$ cat config.mk
export PLATFORM = ihp-sg13g2
export DESIGN_NAME = yl3_display_arbiter_flat
export DESIGN_NICKNAME = d
export VERILOG_FILES = /design/src/rtl/yl3_pkg.sv /design/src/rtl/yl3_display_arbiter_if.sv /design/src/rtl/yl3_rr_pick.sv /design/src/rtl/yl3_display_arbiter.sv /design/src/flat_wrapper.sv
export SDC_FILE = /design/constraint.sdc
export NUM_CORES = 1
export LEC_CHECK = 0
export BUFFER_PORTS_ARGS = -buffer_cell sg13g2_buf_2
export CORE_MARGIN = 22
export CORE_UTILIZATION = 35
export DETAILED_ROUTE_END_ITERATION = 7
export GPL_TIMING_DRIVEN = 0
export PLACE_DENSITY_LB_ADDON = 0.3
export SLEW_MARGIN = 20
export SYNTH_ARGS = -nofsm -noshare
export SYNTH_HDL_FRONTEND = slang
export SYNTH_HIERARCHICAL = 1
export SYNTH_SLANG_ARGS = --single-unit
export TNS_END_PERCENT = 5
$ cat constraint.sdc
create_clock -name CLK -period 3.85 [get_ports CLK]
set_input_delay 0.77 -clock CLK [delete_from_list [all_inputs] [get_ports CLK]]
set_output_delay 0.77 -clock CLK [all_outputs]
set_load 0.1 [all_outputs]
$ cat src/rtl/yl3_pkg.sv
// Shared definitions for the YL-3 display arbiter: page width, blank page,
// frame sequencer states and a one-hot decode helper.
package yl3_pkg;

  localparam int unsigned PAGE_W = 64;

  // Eight ASCII spaces: every digit dark.
  localparam logic [PAGE_W-1:0] DEF_BLANK_PAGE = 64'h2020_2020_2020_2020;

  typedef enum logic [1:0] {
    ST_IDLE = 2'd0,
    ST_ARB  = 2'd1,
    ST_LOAD = 2'd2,
    ST_BUSY = 2'd3
  } state_e;

  function automatic int unsigned oh2idx(input logic [7:0] oh);
    int unsigned idx;
    idx = 0;
    for (int unsigned i = 0; i < 8; i++) begin
      if (oh[i]) idx = i;
    end
    return idx;
  endfunction

endpackage

$ cat src/rtl/yl3_display_arbiter_if.sv
// Requester and display-driver signals of the arbiter. The master modport is the
// arbiter's view; the slave modport is the application/driver side.
interface yl3_display_arbiter_if #(
  parameter int unsigned NREQ = 4
);
  import yl3_pkg::*;

  logic [NREQ-1:0]        REQ_VALID;
  logic [NREQ-1:0]        REQ_URGENT;
  logic [PAGE_W*NREQ-1:0] REQ_DATA;
  logic [NREQ-1:0]        GRANT;
  logic                   DISP_READY;
  logic                   DISP_LOAD;
  logic [PAGE_W-1:0]      DISP_DATA;
  logic                   FRAME_DONE;
  logic                   TIMEOUT_ERR;

  modport master (
    input  REQ_VALID, REQ_URGENT, REQ_DATA, DISP_READY,
    output GRANT, DISP_LOAD, DISP_DATA, FRAME_DONE, TIMEOUT_ERR
  );

  modport slave (
    output REQ_VALID, REQ_URGENT, REQ_DATA, DISP_READY,
    input  GRANT, DISP_LOAD, DISP_DATA, FRAME_DONE, TIMEOUT_ERR
  );

endinterface

$ cat src/rtl/yl3_rr_pick.sv
// Combinational owner picker: lowest urgent index, else keep the current owner,
// else round-robin starting just after the owner pointer (owner itself last).
module yl3_rr_pick #(
  parameter int unsigned NREQ = 4
) (
  input  logic [NREQ-1:0]         valid,
  input  logic [NREQ-1:0]         urgent,
  input  logic [$clog2(NREQ)-1:0] ptr,
  input  logic                    keep,
  output logic [NREQ-1:0]         grant,
  output logic                    none
);

  logic [NREQ-1:0] hot;
  logic            found;

  assign hot  = valid & urgent;
  assign none = ~|valid;

  always_comb begin
    grant = '0;
    found = 1'b0;
    if (|hot) begin
      for (int unsigned j = 0; j < NREQ; j++) begin
        if (hot[j] && !found) begin
          grant[j] = 1'b1;
          found    = 1'b1;
        end
      end
    end else if (keep) begin
      for (int unsigned j = 0; j < NREQ; j++) begin
        if (32'(ptr) == j) grant[j] = 1'b1;
      end
    end else begin
      // Indices above the pointer first, then wrap to 0..ptr.
      for (int unsigned j = 0; j < NREQ; j++) begin
        if (valid[j] && (j > 32'(ptr)) && !found) begin
          grant[j] = 1'b1;
          found    = 1'b1;
        end
      end
      for (int unsigned j = 0; j < NREQ; j++) begin
        if (valid[j] && (j <= 32'(ptr)) && !found) begin
          grant[j] = 1'b1;
          found    = 1'b1;
        end
      end
    end
  end

endmodule

$ cat src/rtl/yl3_display_arbiter.sv
// Shares one YL-3 display driver between NREQ requesters, picking an owner per
// frame and running the LOAD/READY handshake back-to-back.
module yl3_display_arbiter #(
  parameter int unsigned              NREQ           = 4,
  parameter int unsigned              DWELL_CYCLES   = 50000000,
  parameter int unsigned              TIMEOUT_CYCLES = 1024,
  parameter logic [yl3_pkg::PAGE_W-1:0] BLANK_PAGE   = yl3_pkg::DEF_BLANK_PAGE
) (
  input logic                   CLK,
  input logic                   nRST,
  yl3_display_arbiter_if.master bus
);
  import yl3_pkg::*;

  localparam int unsigned PTR_W = $clog2(NREQ);
  localparam int unsigned DW_W  = (DWELL_CYCLES > 1) ? $clog2(DWELL_CYCLES) : 1;
  localparam int unsigned TO_W  = (TIMEOUT_CYCLES > 1) ? $clog2(TIMEOUT_CYCLES) : 1;
  localparam logic [DW_W-1:0] DWELL_MAX = DW_W'(DWELL_CYCLES - 1);
  localparam logic [TO_W-1:0] TO_MAX    = TO_W'(TIMEOUT_CYCLES - 1);

  state_e            state_q, state_d;
  logic              ready_q;
  logic [NREQ-1:0]   grant_q, grant_d;
  logic              load_q, load_d;
  logic [PAGE_W-1:0] data_q, data_d;
  logic              done_q, done_d;
  logic              err_q, err_d;
  logic [PTR_W-1:0]  ptr_q, ptr_d;
  logic [DW_W-1:0]   dwell_q, dwell_d;
  logic [TO_W-1:0]   tmo_q, tmo_d;

  logic [NREQ-1:0]   pick_grant;
  logic              pick_none;
  logic [PAGE_W-1:0] pick_page;
  logic              keep;

  // Hold the owner only while it is still asking and its dwell has not run out.
  assign keep = (|(grant_q & bus.REQ_VALID)) && (dwell_q != DWELL_MAX);

  yl3_rr_pick #(
    .NREQ(NREQ)
  ) u_pick (
    .valid  (bus.REQ_VALID),
    .urgent (bus.REQ_URGENT),
    .ptr    (ptr_q),
    .keep   (keep),
    .grant  (pick_grant),
    .none   (pick_none)
  );

  always_comb begin
    pick_page = BLANK_PAGE;
    for (int unsigned i = 0; i < NREQ; i++) begin
      if (pick_grant[i]) pick_page = bus.REQ_DATA[i*PAGE_W +: PAGE_W];
    end
  end

  always_comb begin
    state_d = state_q;
    grant_d = grant_q;
    load_d  = load_q;
    data_d  = data_q;
    done_d  = 1'b0;
    err_d   = err_q;
    ptr_d   = ptr_q;
    tmo_d   = '0;
    dwell_d = (dwell_q == DWELL_MAX) ? dwell_q : dwell_q + 1'b1;
    unique case (state_q)
      ST_IDLE: begin
        if (ready_q) state_d = ST_ARB;
      end
      ST_ARB: begin
        grant_d = pick_grant;
        data_d  = pick_page;
        load_d  = 1'b1;
        if (!pick_none) ptr_d = PTR_W'(oh2idx(8'(pick_grant)));
        if (pick_grant != grant_q) dwell_d = '0;
        state_d = ST_LOAD;
      end
      ST_LOAD: begin
        // Acceptance wins over a timeout expiring in the same cycle.
        if (!ready_q) begin
          load_d  = 1'b0;
          state_d = ST_BUSY;
        end else if (tmo_q == TO_MAX) begin
          load_d  = 1'b0;
          err_d   = 1'b1;
          state_d = ST_IDLE;
        end else begin
          tmo_d = tmo_q + 1'b1;
        end
      end
      ST_BUSY: begin
        if (ready_q) begin
          done_d  = 1'b1;
          state_d = ST_ARB;
        end
      end
      default: state_d = ST_IDLE;
    endcase
  end

  always_ff @(posedge CLK) begin
    if (!nRST) begin
      state_q <= ST_IDLE;
      ready_q <= 1'b0;
      grant_q <= '0;
      load_q  <= 1'b0;
      data_q  <= BLANK_PAGE;
      done_q  <= 1'b0;
      err_q   <= 1'b0;
      ptr_q   <= PTR_W'(NREQ - 1);
      dwell_q <= '0;
      tmo_q   <= '0;
    end else begin
      state_q <= state_d;
      ready_q <= bus.DISP_READY;
      grant_q <= grant_d;
      load_q  <= load_d;
      data_q  <= data_d;
      done_q  <= done_d;
      err_q   <= err_d;
      ptr_q   <= ptr_d;
      dwell_q <= dwell_d;
      tmo_q   <= tmo_d;
    end
  end

  assign bus.GRANT       = grant_q;
  assign bus.DISP_LOAD   = load_q;
  assign bus.DISP_DATA   = data_q;
  assign bus.FRAME_DONE  = done_q;
  assign bus.TIMEOUT_ERR = err_q;

endmodule

$ cat src/flat_wrapper.sv
// flat-port wrapper written by rule: the top's interface ports become plain ports
module yl3_display_arbiter_flat import yl3_pkg::*;
#(
  parameter int unsigned              NREQ           = 4,
  parameter int unsigned              DWELL_CYCLES   = 50000000,
  parameter int unsigned              TIMEOUT_CYCLES = 1024,
  parameter logic [yl3_pkg::PAGE_W-1:0] BLANK_PAGE   = yl3_pkg::DEF_BLANK_PAGE
)
  (CLK, nRST, bus_REQ_VALID, bus_REQ_URGENT, bus_REQ_DATA, bus_DISP_READY, bus_GRANT, bus_DISP_LOAD, bus_DISP_DATA, bus_FRAME_DONE, bus_TIMEOUT_ERR);
  yl3_display_arbiter_if #(.NREQ(NREQ)) bus_i ();
  input logic CLK;
  input logic nRST;
  input wire logic [$bits(bus_i.REQ_VALID)-1:0] bus_REQ_VALID;
  input wire logic [$bits(bus_i.REQ_URGENT)-1:0] bus_REQ_URGENT;
  input wire logic [$bits(bus_i.REQ_DATA)-1:0] bus_REQ_DATA;
  input wire logic [$bits(bus_i.DISP_READY)-1:0] bus_DISP_READY;
  output wire logic [$bits(bus_i.GRANT)-1:0] bus_GRANT;
  output wire logic [$bits(bus_i.DISP_LOAD)-1:0] bus_DISP_LOAD;
  output wire logic [$bits(bus_i.DISP_DATA)-1:0] bus_DISP_DATA;
  output wire logic [$bits(bus_i.FRAME_DONE)-1:0] bus_FRAME_DONE;
  output wire logic [$bits(bus_i.TIMEOUT_ERR)-1:0] bus_TIMEOUT_ERR;
  assign bus_i.REQ_VALID = bus_REQ_VALID;
  assign bus_i.REQ_URGENT = bus_REQ_URGENT;
  assign bus_i.REQ_DATA = bus_REQ_DATA;
  assign bus_i.DISP_READY = bus_DISP_READY;
  assign bus_GRANT = bus_i.GRANT;
  assign bus_DISP_LOAD = bus_i.DISP_LOAD;
  assign bus_DISP_DATA = bus_i.DISP_DATA;
  assign bus_FRAME_DONE = bus_i.FRAME_DONE;
  assign bus_TIMEOUT_ERR = bus_i.TIMEOUT_ERR;
  yl3_display_arbiter #(.NREQ(NREQ), .DWELL_CYCLES(DWELL_CYCLES), .TIMEOUT_CYCLES(TIMEOUT_CYCLES), .BLANK_PAGE(BLANK_PAGE)) u_core (.CLK(CLK), .nRST(nRST), .bus(bus_i));
endmodule
==> impl_metrics.csv <==
group,metric,value,unit
status,outcome,"finished, violations left",
status,violations,"max-fanout violations",
floorplanning,ioPinCount,338,
route,wl,39600,um
placed_design,gp_congestion,0.651,
timing,period_share,91.1,%
route,dr.pass1.iters,5,
timing,relSlewSlack,84.7,%
floorplanning,initial_utilization,35.3,%
logic_synthesis,avgSynthCellArea,15.6,sq um
logic_synthesis,yosysUniqueCellTypes,31,
floorplanning,num_rows,48,
global_route,grt_pass1_wl,57200,um
finish,drive_gt1_share,28.5,%
timing,hold_viol_final,0,
worst_hold_path,hold_class,"reg -> reg",
floorplanning,n_tap_cell,0,
global_route,antenna_found_initial,0,
logic_synthesis,yosys.area.top_type_share,47.1,%
route,vias,7455,
finish,nNetsFinal,1545,
logic_synthesis,yosysSeqAreaShare,47.1,%
placed_design,place_area,16000,sq um
clock_tree,clkTransAtPathRegs,0.03,ns
route,drc,0,
setup_path,crit_family,"buffers and inverters",
setup_path,crit_path_start_kind,"register",
setup_path,worst_path_largest_cell_delay,0.27,ns
finish,postLayoutCoreUtil,50.7,%
timing,tns,0,ns
power,p_per_area,228,nW/um^2
logic_synthesis,syn_inst,748,
logic_synthesis,ys_seq_elements,112,
timing,setup_viol,0,
timing,tightest_slew,0.382,ns
setup_path,crit_path_end_kind,"register",
clock_tree,cts_tree,"built",
clock_tree,insertion_delay,0.30,ns
timing,period_needed,3.51,ns
timing,worst_slack,0.343,ns
setup_path,path_class,"reg -> reg",
setup_path,arrival,3.68,ns
global_route,gr-usage-all-layers,10.2,%
finish,area_growth,43.6,%
placed_design,detailed_place_hpwl,33500,um
clock_tree,cts_max_path_buffers,2,
timing,fmax,285,MHz
route,drt-wirelength-per-cell,31.1,um
setup_path,cpMaxStageDelayCell,"buf_1",
timing,clock-skew-final,0.00392,ns
clock_tree,cts-root-buf,"buf_8",
setup_path,crit_chain,"buf_1 > buf_1 > nor3_1 > nand4_1 > nor3_2 > a22oi_1 > or2_1 > a21oi_2 > o21ai_1 > a221oi_1 > buf_1 > or2_1 > buf_1 > buf_1 > nor2_1 > buf_2 > buf_1 > buf_1 > buf_1 > a221oi_1 > a21oi_1",
run,max-cap-violations,0,
finish,final_common_cell,"buf_2",
placed_design,port_buffers,336,
placed_design,place_ws,0.150,ns
clock_tree,holdBufCountCts,0,
power,ir_worst_vdd,3.00,mV
floorplanning,coreArea,33000,sq um
logic_synthesis,yosysTopAreaCell,"dfrbpq_1",
setup_path,critPathMostFrequentCell,"buf_1",
power,p_leak,1.10,uW
finish,stdcell_count,1276,
clock_tree,cts_inserted_buffers,17,
finish,n_antenna_cell,0,
global_route,grt_max_degree,17,
floorplanning,die_height,226,um
placed_design,placed_cells,1259,
timing,drv_fanout,1,
logic_synthesis,yosys-top-cells-area,"dfrbpq_1 47%, a221oi_1 7.2%, a22oi_1 6.8%",
floorplanning,die_w,226,um
setup_path,cp_num_buf_inv,9,
floorplanning,die_area,51300,sq um
global_route,grt-ovfl-total,0,
timing,drv_slew,0,
clock_tree,htree_levels,4,
route,drt-vias-per-instance,5.84,
clock_tree,cts_setup_buffers,0,
logic_synthesis,yosysWarnings,5,
logic_synthesis,synth_top_flop_cell,"dfrbpq_1",
clock_tree,clock_sinks,112,
setup_path,crit_path_max_fanout,8,
setup_path,required,4.02,ns
finish,layout_common_cells,"338 x buf_2, 133 x buf_1, 112 x dfrbpq_1, 112 x tiehi, 91 x nor2_1",
finish,finalInstanceArea,16700,sq um
global_route,grt_pass1_vias,7628,
timing,rsz0062_at_grt,"false",
route,drtIter0Drc,405,
route,ant_nets,0,
logic_synthesis,synth_area,11700,sq um
through the flow:
| stage | hold WS, ns | total power [uW] |
|---|---|---|
| global route | 0.330 | 3960 |
| finish | 0.300 | 3820 |
| detailed placement | 0.293 | 2880 |
| CTS | 0.307 | 3840 |
| floorplan | 0.282 | 2510 |
| global placement | 0.276 | 2830 |
layout make-up:
cell class | count | area, sq um
inverter | 8 | 43.5
sequential | 112 | 5490
tie | 112 | 813
buffer | 72 | 543
timing repair buffer | 400 | 3510
multi-input combinational | 555 | 5590
fill | 1975 | 16300
clock buffer | 17 | 749
worst min-delay path: stages, from the launching register on:
cell and delay [ns]:
dfrbpq_1 0.19, nand2_1 0.04, o21ai_1 0.04
flip-flops by register name, summed over array words and instances, names as in the netlist:
register	count
u_core/bus.DISP_DATA	64
u_core/dwell_q	26
u_core/tmo_q	10
u_core/bus.GRANT	4
u_core/ptr_q	2
u_core/state_q	2
u_core/bus.DISP_LOAD	1
u_core/bus.FRAME_DONE	1
u_core/bus.TIMEOUT_ERR	1
u_core/ready_q	1
routing by layer:
metal	GRT usage (%)	routed length [um]
Metal5	0	28
Metal4	0.147	1440
Metal3	17.0	18600
Metal2	24.4	19500
where the power goes:
part	switching, uW	internal, uW
clock network	323	622
registers	49.6	1740
logic	782	299
total	1150	2660
Yosys cell counts, types with 4 or more instances:
master      n
dfrbpq_1  112
nor2_1     91
o21ai_1    85
a22oi_1    73
a21oi_1    70
buf_1      69
a221oi_1   58
nand2_1    35
nand3_1    24
xor2_1     19
nand2b_1   18
xnor2_1    15
and2_1     11
nand4_1    10
nor2b_1     9
inv_1       8
nor3_1      8
nor4_1      7
and4_1      4
mux2_1      4
or2_1       4
kinds of logic after synthesis:
| logic type | after synthesis | share of synthesized area [%] |
|---|---|---|
| AOI/OAI and AO/OA | 290 | 26.6 |
| xor gates and xnor gates | 34 | 4.24 |
| buffers and inverters | 80 | 5.03 |
| DFF | 112 | 47.1 |
| muxes | 4 | 0.623 |
| other | 1 | 0.0623 |
| and+or+nand+nor | 227 | 16.4 |
path summary, 6_finish.rpt:
kind	startpoint	to	slack, ns	cells after the start
worst max-delay path	u_core/dwell_q[11]	u_core/bus.DISP_DATA[43]	0.34	21
worst min register to register	u_core/bus.TIMEOUT_ERR	u_core/bus.TIMEOUT_ERR	0.30	2
worst min-delay path	u_core/bus.TIMEOUT_ERR	u_core/bus.TIMEOUT_ERR	0.30	2
worst max register to register	u_core/dwell_q[11]	u_core/bus.DISP_DATA[43]	0.34	21
timing repair:
item / CTS / global route
endpoints found under the hold margin: 0 / 0
setup endpoints to repair: 0 / 32
gates resized for setup: 0 / 2
Note: power is estimated with default switching activity, not from simulation.
